===== src/rtl/pixel_write_sink.sv =====
// Buffers in-range pixel plots in order and drains them to a single-port framebuffer.
// One cycle from accepted plot to mem_we. A full FIFO or an off-screen plot drops the pixel and bumps drop_count.
module pixel_write_sink #(
    parameter int DEPTH    = 4,
    parameter int SCREEN_W = 160,
    parameter int SCREEN_H = 120
) (
    input  logic        clk,
    input  logic        resetn,
    input  logic        plot,
    input  logic [7:0]  x,
    input  logic [6:0]  y,
    input  logic [2:0]  colour,
    output logic        ready,
    output logic        mem_we,
    output logic [14:0] mem_addr,
    output logic [2:0]  mem_data,
    input  logic        mem_ack,
    output logic        busy,
    output logic [7:0]  drop_count
);

    localparam int PW = $clog2(DEPTH);
    localparam int CW = PW + 1;
    localparam logic [8:0]  X_LIM = 9'(SCREEN_W);
    localparam logic [7:0]  Y_LIM = 8'(SCREEN_H);
    localparam logic [14:0] ROW_W = 15'(SCREEN_W);
    localparam logic [CW-1:0] FULL = CW'(DEPTH);

    logic [14:0]   addr_q [DEPTH];
    logic [14:0]   addr_d [DEPTH];
    logic [2:0]    col_q  [DEPTH];
    logic [2:0]    col_d  [DEPTH];
    logic [PW-1:0] wr_ptr_q, wr_ptr_d;
    logic [PW-1:0] rd_ptr_q, rd_ptr_d;
    logic [CW-1:0] count_q, count_d;
    logic [7:0]    drop_count_q, drop_count_d;

    logic          in_range;
    logic          push;
    logic          pop;
    logic          drop;
    logic [14:0]   enq_addr;

    // ready looks only at registered occupancy, so a same-edge pop never frees a slot early.
    assign ready      = (count_q < FULL);
    assign busy       = (count_q != '0);
    assign mem_we     = busy;
    assign mem_addr   = addr_q[rd_ptr_q];
    assign mem_data   = col_q[rd_ptr_q];
    assign drop_count = drop_count_q;

    assign in_range = ({1'b0, x} < X_LIM) && ({1'b0, y} < Y_LIM);
    assign push     = plot && ready && in_range;
    assign drop     = plot && !push;
    assign pop      = busy && mem_ack;
    assign enq_addr = (15'(y) * ROW_W) + 15'(x);

    always_comb begin
        addr_d       = addr_q;
        col_d        = col_q;
        wr_ptr_d     = wr_ptr_q;
        rd_ptr_d     = rd_ptr_q;
        count_d      = count_q;
        drop_count_d = drop_count_q;

        if (push) begin
            addr_d[wr_ptr_q] = enq_addr;
            col_d[wr_ptr_q]  = colour;
            wr_ptr_d         = wr_ptr_q + PW'(1);
        end
        if (pop) begin
            rd_ptr_d = rd_ptr_q + PW'(1);
        end

        case ({push, pop})
            2'b10:   count_d = count_q + CW'(1);
            2'b01:   count_d = count_q - CW'(1);
            default: count_d = count_q;
        endcase

        if (drop && (drop_count_q != 8'hFF)) begin
            drop_count_d = drop_count_q + 8'd1;
        end
    end

    // Whole storage is cleared so the head reads 0, never X, after reset.
    always_ff @(posedge clk) begin
        if (!resetn) begin
            for (int i = 0; i < DEPTH; i++) begin
                addr_q[i] <= '0;
                col_q[i]  <= '0;
            end
            wr_ptr_q     <= '0;
            rd_ptr_q     <= '0;
            count_q      <= '0;
            drop_count_q <= '0;
        end else begin
            addr_q       <= addr_d;
            col_q        <= col_d;
            wr_ptr_q     <= wr_ptr_d;
            rd_ptr_q     <= rd_ptr_d;
            count_q      <= count_d;
            drop_count_q <= drop_count_d;
        end
    end

endmodule

===== config.mk =====
export PLATFORM = asap7
export DESIGN_NAME = pixel_write_sink
export DESIGN_NICKNAME = d
export VERILOG_FILES = /design/src/rtl/pixel_write_sink.sv
export SDC_FILE = /design/constraint.sdc
export NUM_CORES = 1
export LEC_CHECK = 0
export ABC_AREA = 1
export BUFFER_PORTS_ARGS = -buffer_cell BUFx2_ASAP7_75t_R
export CAP_MARGIN = 20
export CORE_MARGIN = 1
export CORE_UTILIZATION = 40
export CORNER = TC
export CTS_BUF_LIST = BUFx8_ASAP7_75t_R BUFx16f_ASAP7_75t_R
export DETAILED_ROUTE_END_ITERATION = 6
export GPL_ROUTABILITY_DRIVEN = 0
export SLEW_MARGIN = 15
export SYNTH_ARGS = -nofsm -noshare
export SYNTH_HDL_FRONTEND = slang
export SYNTH_SLANG_ARGS = --single-unit

===== constraint.sdc =====
# times in ps, capacitances in fF
create_clock -name clk -period 1080 [get_ports clk]
set_input_delay 324 -clock clk [delete_from_list [all_inputs] [get_ports clk]]
set_output_delay 324 -clock clk [all_outputs]
set_load 1 [all_outputs]

Word-level counts from Yosys, hierarchy flattened
Index checks and enable logic that the tools add are counted.
{"block": "totals", "ff_bits": 87}
{"block": "classes", "add_sub_neg": 6, "multipliers": 1, "order_cmp": 6, "n_eq_ne": 3, "mux": 13, "bitwise_logic": 2, "n_reduce_logical": 10}
{"op": "60-bit bitwise mux", "n": 1}
{"op": "15-bit 2-to-1 mux", "n": 3}
{"op": "15-bit binary-select mux with 2-bit select", "n": 1}
{"op": "15-bit demux with 2-bit select", "n": 1}
{"op": "15-bit by 8-bit adder with 15-bit output", "n": 1}
{"op": "12-bit bitwise mux", "n": 1}
{"op": "7-bit by 3-bit multiplier with 10-bit output (second input constant)", "n": 1}
{"op": "3-bit 2-to-1 mux", "n": 3}
{"op": "8-bit by 1-bit adder with 8-bit output (second input constant)", "n": 1}
{"op": "8-bit less-than comparator (second input constant)", "n": 1}
{"op": "8-bit inequality test (second input constant)", "n": 1}
{"op": "1-bit logical AND", "n": 7}
{"op": "7-bit less-than comparator (second input constant)", "n": 1}
{"op": "3-bit binary-select mux with 2-bit select", "n": 1}
{"op": "3-bit demux with 2-bit select", "n": 1}
{"op": "3-bit greater-or-equal comparator (second input constant)", "n": 2}
{"op": "2-bit inverter with 3-bit output", "n": 2}
{"op": "3-bit case mux with 2 select lines", "n": 1}
{"op": "2-bit by 1-bit adder with 2-bit output (second input constant)", "n": 2}
{"op": "3-bit by 1-bit adder with 3-bit output (second input constant)", "n": 1}
{"op": "3-bit by 1-bit less-than comparator with 1-bit output (second input constant)", "n": 1}
{"op": "3-bit less-than comparator (second input constant)", "n": 1}
{"op": "3-bit nonzero test", "n": 1}
{"op": "3-bit by 1-bit subtractor with 3-bit output (second input constant)", "n": 1}
{"op": "4 further kinds", "n": 4}

Depth between registers and ports, before layout
Gate-level depths: netlist of the first run.
{"block": "depth", "word_depth": 6, "depth_mapped": 14, "ltp_nobuf": 14}

Worst setup path before layout of the first run
OpenSTA, ideal clock, no wires.
{"block": "synth_timing", "kind": "in2reg", "startpoint": "in y[3]", "endpoint": "reg addr_q[28] in the netlist's numbering", "t_arrival_ps": 686.9, "t_required_ps": 1059.1, "slack_ps": 372.3, "stages": 13, "n_path_buf": 1, "cell_sequence": "BUFx6f XNOR2x2 NOR2x2 FAx1 INVx1 NAND2x1 NOR2x1 OAI21x1 INVx1 AND2x2 FAx1 AO21x1 AOI21x1"}
{"block": "synth_via", "elab_chain_cells": 3, "elab_cells_between_ends": 6, "classes_between": "add/sub: 1; mul: 1; order compare: 1; mux: 1; reduce/logical: 2"}
{"item": "start, declared", "line_no": "12", "rtl": "input logic [6:0] y,"}
{"item": "7-bit by 3-bit multiplier with 10-bit output / 7-bit less-than comparator (equally long branches)", "line_no": "57, 53"}
{"item": "15-bit by 8-bit adder with 15-bit output / 1-bit logical AND (equally long branches)", "line_no": "57, 53"}
{"item": "60-bit bitwise mux / 1-bit logical AND (equally long branches)", "line_no": "68, 54"}
{"item": "end signal, assigned", "line_no": "99", "rtl": "addr_q <= addr_d;"}
{"item": "end, declared", "line_no": "30", "rtl": "logic [14:0] addr_q [DEPTH];"}
Several ways; a longest one is shown, not always the timed one.
A chain may end at the register's enable or synchronous reset.

Worst setup path after layout of the first run
{"block": "layout_timing", "startpoint": "reg rd_ptr_q[0]", "endpoint": "out mem_addr[12]"}
{"block": "layout_via", "elab_chain_cells": 4}
{"item": "start, declared", "line_no": "35", "rtl": "logic [PW-1:0] rd_ptr_q, rd_ptr_d;"}
{"item": "start signal, assigned", "line_no": "102", "rtl": "rd_ptr_q <= rd_ptr_d;"}
{"item": "2-bit inverter with 3-bit output (not written as such)", "line_no": "49", "rtl": "assign mem_addr = addr_q[rd_ptr_q];"}
{"item": "15-bit binary-select mux with 2-bit select", "line_no": "49"}
{"item": "15-bit 2-to-1 mux (not written as such) (2 in series)", "line_no": "49"}
{"item": "end, declared", "line_no": "16", "rtl": "output logic [14:0] mem_addr,"}
No other way between the ends. The select of a mux whose other input is x is not followed.

==> results of run 1 <==
-- flip-flops by register name (all words and copies together), names as in the netlist --
name / cells
drop_count: 8
rd_ptr_q: 2
col_q: 12
wr_ptr_q: 2
addr_q: 60
count_q: 3
-- power by group through the flow --
stage / Sequential [uW] / Clock, uW / Combinational [uW]
final: 106 / 88.6 / 56.3
after global placement: 109 / 0 / 56.3
after floorplan: 108 / 0 / 48.4
after global routing: 106 / 92.1 / 59.7
after detailed placement: 110 / 0 / 56.6
after CTS: 106 / 89.1 / 56.7
-- area by class of cell --
cell class / instances / share of cell area (%)
clock buffer: 13 / 3.66
clock inverter: 3 / 0.374
inverter: 49 / 3.03
multi-input combinational: 352 / 49.9
sequential: 87 / 34.2
tap: 94 / 3.70
timing repair buffer: 52 / 5.15
-- synth_stat cells --
cell type,number
OAI21x1,9
OA21x2,3
NAND2x2,2
AND2x4,1
XOR2x2,13
BUFx12f,1
NOR2x1,21
INVx1,42
AO21x2,1
AOI21x1,71
BUFx2,22
BUFx4f,1
INVx2,7
AND3x4,1
AND2x2,11
DFFHQNx1,87
NOR3x1,1
NAND3x1,1
AOI221x1,2
AOI211x1,1
OR2x2,2
OR3x1,1
AO21x1,133
FAx1,4
OAI22x1,17
XNOR2x2,6
NAND2x1,42
AND3x1,6
NOR2x2,2
BUFx6f,5
AO221x1,1
BUFx3,6
-- worst reg2reg max path, stage delays in order, from the launching register on --
cell and delay (ps):
DFFHQNx1 68, NAND2x1 16, AOI211x1 82, AND3x1 129
INVx2 96, AO21x1 50, AOI21x1 14
-- logic make-up after synthesis --
kind of cell	Yosys count	synth area share, %
compound gates	238	36.3
xor+xnor	19	4.49
fa+ha+maj	4	1.20
buf+inv	84	8.08
flops	87	37.4
simple gates	91	12.6
-- per-layer routing --
layer / global-route usage (%) / up-vias
M7: 0 / -
M6: 0 / 0
M5: 2.35 / 0
M4: 1.84 / 34
M3: 14.0 / 194
M2: 17.9 / 2526
M1: - / 1808
-- through the flow --
stage,worst slack [ps],hold WS (ps)
floorplan,372,48.7
global placement,304,50.0
detailed placement,302,50.5
CTS,346,50.4
global route,327,51.6
finish,346,50.2
-- cell usage in the layout (no fill, tap or decap), types with 10 or more instances in the layout --
cell type and count:
DFFHQNx1 87, AO21x1 133, OAI22x1 17, BUFx2 50
NAND2x1 42, INVx1 42, XOR2x2 13, AOI21x1 71
AND2x2 11, NOR2x1 21, BUFx8 10
-- how the worst min path moves through the flow --
stage	cells after the start	start	endpoint	slack, ps
finish	1	col_q[0]	col_q[0]	50
global route	1	addr_q[0]	addr_q[0]	52
CTS	1	addr_q[0]	addr_q[0]	50
detailed placement	1	addr_q[14]	addr_q[14]	51
global placement	1	addr_q[5]	addr_q[5]	50
floorplan	1	addr_q[8]	addr_q[8]	49
==> results.sh, run 1 <==
export IMPL_multi_input_area_um2=37.0
export IMPL_chipWidth_um=15.0
export IMPL_fmax_mhz=1360
export IMPL_wl_um=1320
export IMPL_holdBufCountCts=0
export IMPL_grt_setup_unrepaired="false"
export IMPL_cp_required_ps=756
export IMPL_slew_violations=0
export IMPL_place_inst=634
export IMPL_syn_to_final_growth_pct=9.31
export IMPL_power_density_nw_per_um2=3380
export IMPL_combPwrFrac_pct=22.4
export IMPL_cp_max_fo=20
export IMPL_top_layer="M5"
export IMPL_yosys_warnings=1
export IMPL_die_area_um2=226
export IMPL_drv_cap=0
export IMPL_worst_path_most_repeated_cell="AO21x1"
export IMPL_clk_latency_ps=56
export IMPL_critPathLaunch="rd_ptr_q[0]"
export IMPL_ant_nets=0
export IMPL_outcome="complete, no violations"
export IMPL_report_final_hold_viol_count=0
export IMPL_synth_nets=549
export IMPL_min_period_over_period_pct=67.9
export IMPL_dp_final_hpwl_um=876
export IMPL_netlist_area_um2=67.8
export IMPL_cp_start_kind="flop"
export IMPL_initial_utilization_pct=41.2
export IMPL_seqCellArea_um2=25.4
export IMPL_post_cts_resized=0
export IMPL_r2r_end="addr_q[56]"
export IMPL_root_buffer="BUFx8"
export IMPL_synth_area_leaders="DFFHQNx1 37%, AO21x1 17%, AOI21x1 12%"
export IMPL_wl_per_cell_um=2.02
export IMPL_wl_m3_um=615
export IMPL_hp_class="reg -> reg"
export IMPL_path_depth=5
export IMPL_setup_tns_ps=0
export IMPL_cts_tree="built"
export IMPL_port_buffers=50
export IMPL_seq_power_share_pct=42.2
export IMPL_detail_route_iter0_violations=96
export IMPL_syn_area_per_cell_um2=0.130
export IMPL_r2r_start="count_q[2]"
export IMPL_fin_cells=650
export IMPL_critPathTopFamily="buffers and inverters"
export IMPL_p_leak_uw=0.0612
export IMPL_final_core_util_pct=45.1
export IMPL_core_area_um2=164
export IMPL_post_cts_setup_buffers=0
export IMPL_core_rowCount=47
export IMPL_clk_transition_reported_paths_ps=18
export IMPL_synth_cell_types=32
export IMPL_vias_per_cell=7.02
export IMPL_fin_area_um2=74.1
export IMPL_tightestPinTransition_ps=265
export IMPL_crit_path_end_kind="primary output"
export IMPL_die_h_um=15.0
export IMPL_cp_cell_sequence="INVx1 -> AO21x1 -> AO21x1 -> NAND2x1 -> BUFx2"
export IMPL_m2_length_um=571
export IMPL_ys_ff_latch=87
export IMPL_path_class="reg -> out"
export IMPL_netSwitchingFraction_pct=28.8
export IMPL_grt_max_degree=65
export IMPL_clock_skew_ps=4.36
export IMPL_worstPathArrival_ps=410
export IMPL_synthCells=523
export IMPL_max_stage_delay_ps=125
export IMPL_pwr_share_clk_pct=35.3
export IMPL_synth_seq_area_share_pct=37.4
export IMPL_grt_first_pass_wirelength_um=2150
export IMPL_reg2reg_depth=6
export IMPL_finalNetCount=577
export IMPL_synth_area_leader_cell="DFFHQNx1"
export IMPL_route_detailed_drc=0
export IMPL_crit_slowest_cell="DFFHQNx1"
export IMPL_total_power_uw=251
export IMPL_grt_pass1_vias=4303
export IMPL_max_slew_margin_rel_pct=17.2
export IMPL_m4WireLength_um=95
export IMPL_rrSetupSlack_ps=608
export IMPL_p_switching_uw=72.1
export IMPL_synth_top_area_share_pct=37.4
export IMPL_track_usage_pct=7.37
export IMPL_crit_buf_inv=2
export IMPL_post_dp_cell_area_um2=71.1
export IMPL_period_needed_ps=734
export IMPL_clockBufferDepth=2
export IMPL_diodes=0
export IMPL_h_tree_depth=3
export IMPL_vias=4562
export IMPL_finalSetupViolCount=0
export IMPL_io_pins=51
export IMPL_numCtsBuffers=9
export IMPL_clkSinkCount=87
export IMPL_nFillCells=823
export IMPL_crit_end="mem_addr[12]"
export IMPL_drive_gt1_share_pct=21.0
export IMPL_ir_drop_mv=0.935
export IMPL_internal_power_uw=179
export IMPL_dr_pass1_iters=3
export IMPL_grt_overflow=0
Power figures use the tool's default switching activity.
==> run 2: changes to the inputs <==
Clock period 1080 ps to 745 ps, I/O delays scaled along.
==> results.sh, run 2 (synthesis gave the netlist of run 1 again) <==
export IMPL_outcome="complete, no violations"
export IMPL_rrSetupSlack_ps=407
export IMPL_wl_per_cell_um=2.04
export IMPL_most_common_layout_cells="133 x AO21x1, 87 x DFFHQNx1, 71 x AOI21x1, 50 x BUFx2, 43 x INVx1"
export IMPL_io_pins=51
export IMPL_h_tree_depth=3
export IMPL_route_detailed_drc=0
export IMPL_hold_ws_ps=50.3
export IMPL_crit_path_end_kind="flop"
export IMPL_cp_max_fo=4
export IMPL_clk_latency_ps=55
export IMPL_drive_gt1_share_pct=21.7
export IMPL_largest_reg_flops=60
export IMPL_period_needed_ps=595
export IMPL_die_h_um=15.0
export IMPL_grt_overflow=0
export IMPL_post_cts_resized=0
export IMPL_vias=4560
export IMPL_slew_violations=0
export IMPL_detail_route_iter0_violations=69
export IMPL_p_leak_uw=0.0606
export IMPL_numCtsBuffers=9
export IMPL_grt_pass1_vias=4340
export IMPL_post_cts_setup_buffers=0
export IMPL_wl_um=1340
export IMPL_cts_tree="built"
export IMPL_cp_required_ps=784
export IMPL_post_dp_cell_area_um2=71.7
export IMPL_die_area_um2=226
export IMPL_initial_utilization_pct=41.2
export IMPL_clk_transition_reported_paths_ps=19
export IMPL_clock_skew_ps=3.09
export IMPL_fmax_mhz=1680
export IMPL_dr_pass1_iters=3
export IMPL_worstPathArrival_ps=634
export IMPL_grt_setup_unrepaired="false"
export IMPL_ant_nets=0
export IMPL_ir_drop_mv=1.26
export IMPL_report_final_hold_viol_count=0
export IMPL_diodes=0
export IMPL_grt_max_degree=64
export IMPL_final_core_util_pct=44.9
export IMPL_root_buffer="BUFx8"
export IMPL_finalNetCount=583
export IMPL_core_rowCount=47
export IMPL_clockBufferDepth=2
export IMPL_dp_final_hpwl_um=878
export IMPL_setup_tns_ps=0
export IMPL_core_area_um2=164
export IMPL_r2r_end="addr_q[40]"
export IMPL_power_density_nw_per_um2=4530
export IMPL_final_common_cell="AO21x1"
export IMPL_min_period_over_period_pct=79.8
export IMPL_crit_end="addr_q[28]"
export IMPL_track_usage_pct=7.41
export IMPL_vias_per_cell=6.95
export IMPL_finalSetupViolCount=0
export IMPL_chipWidth_um=15.0
export IMPL_syn_to_final_growth_pct=8.88
export IMPL_hp_class="reg -> reg"
export IMPL_reg2reg_depth=8
export IMPL_clkSinkCount=87
export IMPL_drv_cap=0
export IMPL_path_class="in -> reg"
export IMPL_grt_first_pass_wirelength_um=2120
export IMPL_holdBufCountCts=0
export IMPL_max_slew_margin_rel_pct=27.7
export IMPL_fin_area_um2=73.8
export IMPL_cp_start_kind="primary input"
export IMPL_top_register="addr_q"
export IMPL_nFillCells=862
export IMPL_r2r_start="count_q[2]"
export IMPL_critPathLaunch="y[0]"
export IMPL_port_buffers=50
export IMPL_tightestPinTransition_ps=231
-- run 2: cell types whose count changed in the layout (fill, tap and decap cells not counted), sizes merged --
cell	before	now
BUF	65	67
INV	52	56
-- run 2: critical path, stage by stage --
cell and delay, ps:
BUFx2 21, AND2x2 24, INVx1 23, NOR2x2 21, FAx1 74, INVx1 20
NAND2x1 18, NOR2x1 17, OAI21x1 18, INVx1 11, AND2x2 22, FAx1 84
AO21x1 40, AOI21x1 13
-- run 2: through the flow --
| step | worst slack, ps | total power, uW | instances |
|---|---|---|---|
| after floorplan | 138 | 227 | 523 |
| after global placement | 99.0 | 240 | 640 |
| after detailed placement | 89.5 | 241 | 640 |
| after CTS | 152 | 337 | 656 |
| after global routing | 131 | 345 | 656 |
| final | 150 | 334 | 656 |
-- run 2: worst min-delay path by stage --
stage | start | end | cells past startpoint
finish | addr_q[5] | addr_q[5] | 1
global route | col_q[0] | col_q[0] | 1
CTS | addr_q[8] | addr_q[8] | 1
detailed placement | addr_q[6] | addr_q[6] | 1
global placement | addr_q[3] | addr_q[3] | 1
floorplan | addr_q[8] | addr_q[8] | 1
-- run 2: per-layer routing --
| layer | up-vias | track usage (%) | wire [um] |
|---|---|---|---|
| M1 | 1820 | - | - |
| M2 | 2509 | 16.1 | 525 |
| M3 | 192 | 15.4 | 687 |
| M4 | 39 | 2.17 | 91 |
| M5 | 0 | 2.24 | 33 |
| M6 | 0 | 0 | 0 |
| M7 | - | 0 | 0 |
-- run 2: area by class of cell --
class | instances | area [um^2] | area share (%)
Clock buffer | 9 | 1.57 | 2.13
Clock inverter | 7 | 0.598 | 0.810
Inverter | 49 | 2.25 | 3.04
Multi-Input combinational cell | 352 | 37.0 | 50.1
Sequential cell | 87 | 25.4 | 34.4
Tap cell | 94 | 2.74 | 3.71
Timing Repair Buffer | 58 | 4.34 | 5.88
-- run 2: report_power, final --
part / total [uW] / leakage (uW) / switching, uW / internal, uW
Clock: 98.9 / 0.00284 / 53.1 / 45.7
Combinational: 83.3 / 0.0386 / 46.8 / 36.4
Sequential: 152 / 0.0192 / 4.35 / 148
==> run 3: changes to the inputs <==
Settings changed: ABC_AREA 1 to 0.
Clock period 745 ps to 485 ps, I/O delays scaled along.
==> results.sh, run 3 <==
export IMPL_outcome="complete, no violations"
export IMPL_largest_reg_flops=60
export IMPL_synth_seq_area_share_pct=38.4
export IMPL_chipWidth_um=14.8
export IMPL_cp_max_fo=4
export IMPL_h_tree_depth=3
export IMPL_drv_cap=0
export IMPL_route_detailed_drc=0
export IMPL_worstPathArrival_ps=497
export IMPL_synth_cell_types=36
export IMPL_fmax_mhz=2190
export IMPL_grt_overflow=0
export IMPL_post_cts_setup_buffers=0
export IMPL_final_common_cell="DFFHQNx1"
export IMPL_top_register="addr_q"
export IMPL_wl_um=1220
export IMPL_detail_route_iter0_violations=120
export IMPL_slew_violations=0
export IMPL_final_core_util_pct=45.2
export IMPL_synth_area_leader_cell="DFFHQNx1"
export IMPL_setup_tns_ps=0
export IMPL_ys_top_cells_by_count="87 x DFFHQNx1, 71 x OA211x2, 66 x NAND2x1, 61 x INVx1, 42 x AO21x1"
export IMPL_synth_nets=540
export IMPL_m2_length_um=511
export IMPL_holdBufCountCts=0
export IMPL_synthFlopType="DFFHQNx1"
export IMPL_port_buffers=50
export IMPL_wl_per_cell_um=1.86
export IMPL_ant_nets=0
export IMPL_dp_final_hpwl_um=808
export IMPL_nFillCells=819
export IMPL_period_needed_ps=456
export IMPL_power_density_nw_per_um2=7130
export IMPL_die_area_um2=220
export IMPL_die_h_um=14.8
export IMPL_syn_to_final_growth_pct=11.1
export IMPL_report_final_hold_viol_count=0
export IMPL_grt_setup_unrepaired="false"
export IMPL_syn_area_per_cell_um2=0.128
export IMPL_initial_utilization_pct=40.6
export IMPL_max_slew_margin_rel_pct=54.0
export IMPL_most_common_layout_cells="86 x DFFHQNx1, 71 x OA211x2, 66 x NAND2x1, 63 x INVx1, 50 x BUFx2"
export IMPL_ir_drop_mv=1.65
export IMPL_grt_pass1_vias=4294
export IMPL_vias=4538
export IMPL_post_cts_resized=0
export IMPL_netlist_area_um2=66.0
export IMPL_p_leak_uw=0.0667
export IMPL_core_area_um2=162
export IMPL_root_buffer="BUFx8"
export IMPL_total_power_uw=523
export IMPL_drive_gt1_share_pct=38.5
export IMPL_tightestPinTransition_ps=147
export IMPL_clock_skew_ps=3.23
export IMPL_vias_per_cell=6.90
export IMPL_clkSinkCount=87
export IMPL_m4WireLength_um=89
export IMPL_wl_m3_um=585
export IMPL_clk_latency_ps=54
export IMPL_setup_ws_ps=28.8
export IMPL_finalNetCount=586
export IMPL_min_period_over_period_pct=94.1
export IMPL_grt_first_pass_wirelength_um=2030
export IMPL_yosysMostFrequentCell="DFFHQNx1"
export IMPL_diodes=0
export IMPL_cts_tree="built"
export IMPL_yosys_warnings=1
export IMPL_synthCells=514
export IMPL_synth_top_area_share_pct=38.4
export IMPL_clockBufferDepth=2
export IMPL_hold_ws_ps=57.2
export IMPL_cp_start_kind="primary input"
export IMPL_core_rowCount=47
export IMPL_hp_class="reg -> reg"
export IMPL_grt_max_degree=49
export IMPL_synth_area_leaders="DFFHQNx1 38%, OA211x2 13%, NAND2x1 8.7%"
export IMPL_top_layer="M5"
export IMPL_clk_transition_reported_paths_ps=17
export IMPL_track_usage_pct=6.99
export IMPL_crit_path_end_kind="flop"
export IMPL_numCtsBuffers=9
export IMPL_finalSetupViolCount=0
export IMPL_path_class="in -> reg"
export IMPL_ys_ff_latch=87
export IMPL_io_pins=51
export IMPL_synthArstFlopShare_pct=0
export IMPL_dr_pass1_iters=4
export IMPL_cp_required_ps=526
export IMPL_dp_slack_ps=-35.0
==> run 3: cell types whose count changed after synthesis, sizes merged, moves of 17 or more <==
cell   change
AO21      -91
AO22      +17
AOI21     -66
NAND2     +22
OA211     +71
OAI22     -17
==> run 3: stage by stage <==
step / instance area, um^2 / std cells
finish: 73.3 / 658
global route: 73.3 / 658
CTS: 73.3 / 658
detailed placement: 71.4 / 643
global placement: 71.4 / 643
floorplan: 66.0 / 514
==> run 3: path summary, 6_finish.rpt <==
kind / from / depth (start not counted) / end / slack, ps
max: y[3] / 14 / addr_q[28] / 29
min: drop_count[7] / 1 / drop_count[7] / 57
max reg2reg: count_q[2] / 5 / col_q[9] / 159
min reg2reg: drop_count[7] / 1 / drop_count[7] / 57
==> run 3: final cells by class <==
class	instances	area [um^2]	share of cell area, %
inverter	62	2.73	3.72
sequential	87	25.4	34.6
tap	94	2.74	3.74
multi-input combinational	325	34.5	47.1
timing repair buffer	75	6.01	8.19
clock buffer	9	1.57	2.15
clock inverter	6	0.365	0.497
==> run 3: metal layers <==
| layer | vias up | GRT usage (%) |
|---|---|---|
| M1 | 1810 | - |
| M2 | 2499 | 16.0 |
| M6 | 0 | 0 |
| M5 | 0 | 2.61 |
| M7 | - | 0 |
| M3 | 196 | 13.6 |
| M4 | 33 | 1.87 |
==> run 3: cell families (layout without fill, tap and decap cells) <==
group,count (synthesis),after routing,synth area share [%]
flops,87,87,38.4
compound gates,150,150,25.1
simple gates,150,150,20.9
xor+xnor,19,19,4.70
fa+ha+maj,6,6,1.63
buf+inv,102,152,9.25
==> run 3: power by group <==
group	leakage (uW)	switching, uW	total (uW)	internal, uW
sequential	0.0193	9.16	241	232
clock	0.00248	72.5	139	66.8
combinational	0.0449	71.4	143	71.2
total	0.0667	153	523	370
==> run 3: worst max-delay path, stage by stage <==
cell and delay, ps:
BUFx2 17, XOR2x2 29, AND3x4 30, FAx1 25, INVx1 22, BUFx3 25, OR4x1 41, OAI21x1 9
AO221x1 32, NAND3x1 14, INVx1 15, FAx1 39, INVx1 21, OA211x2 30
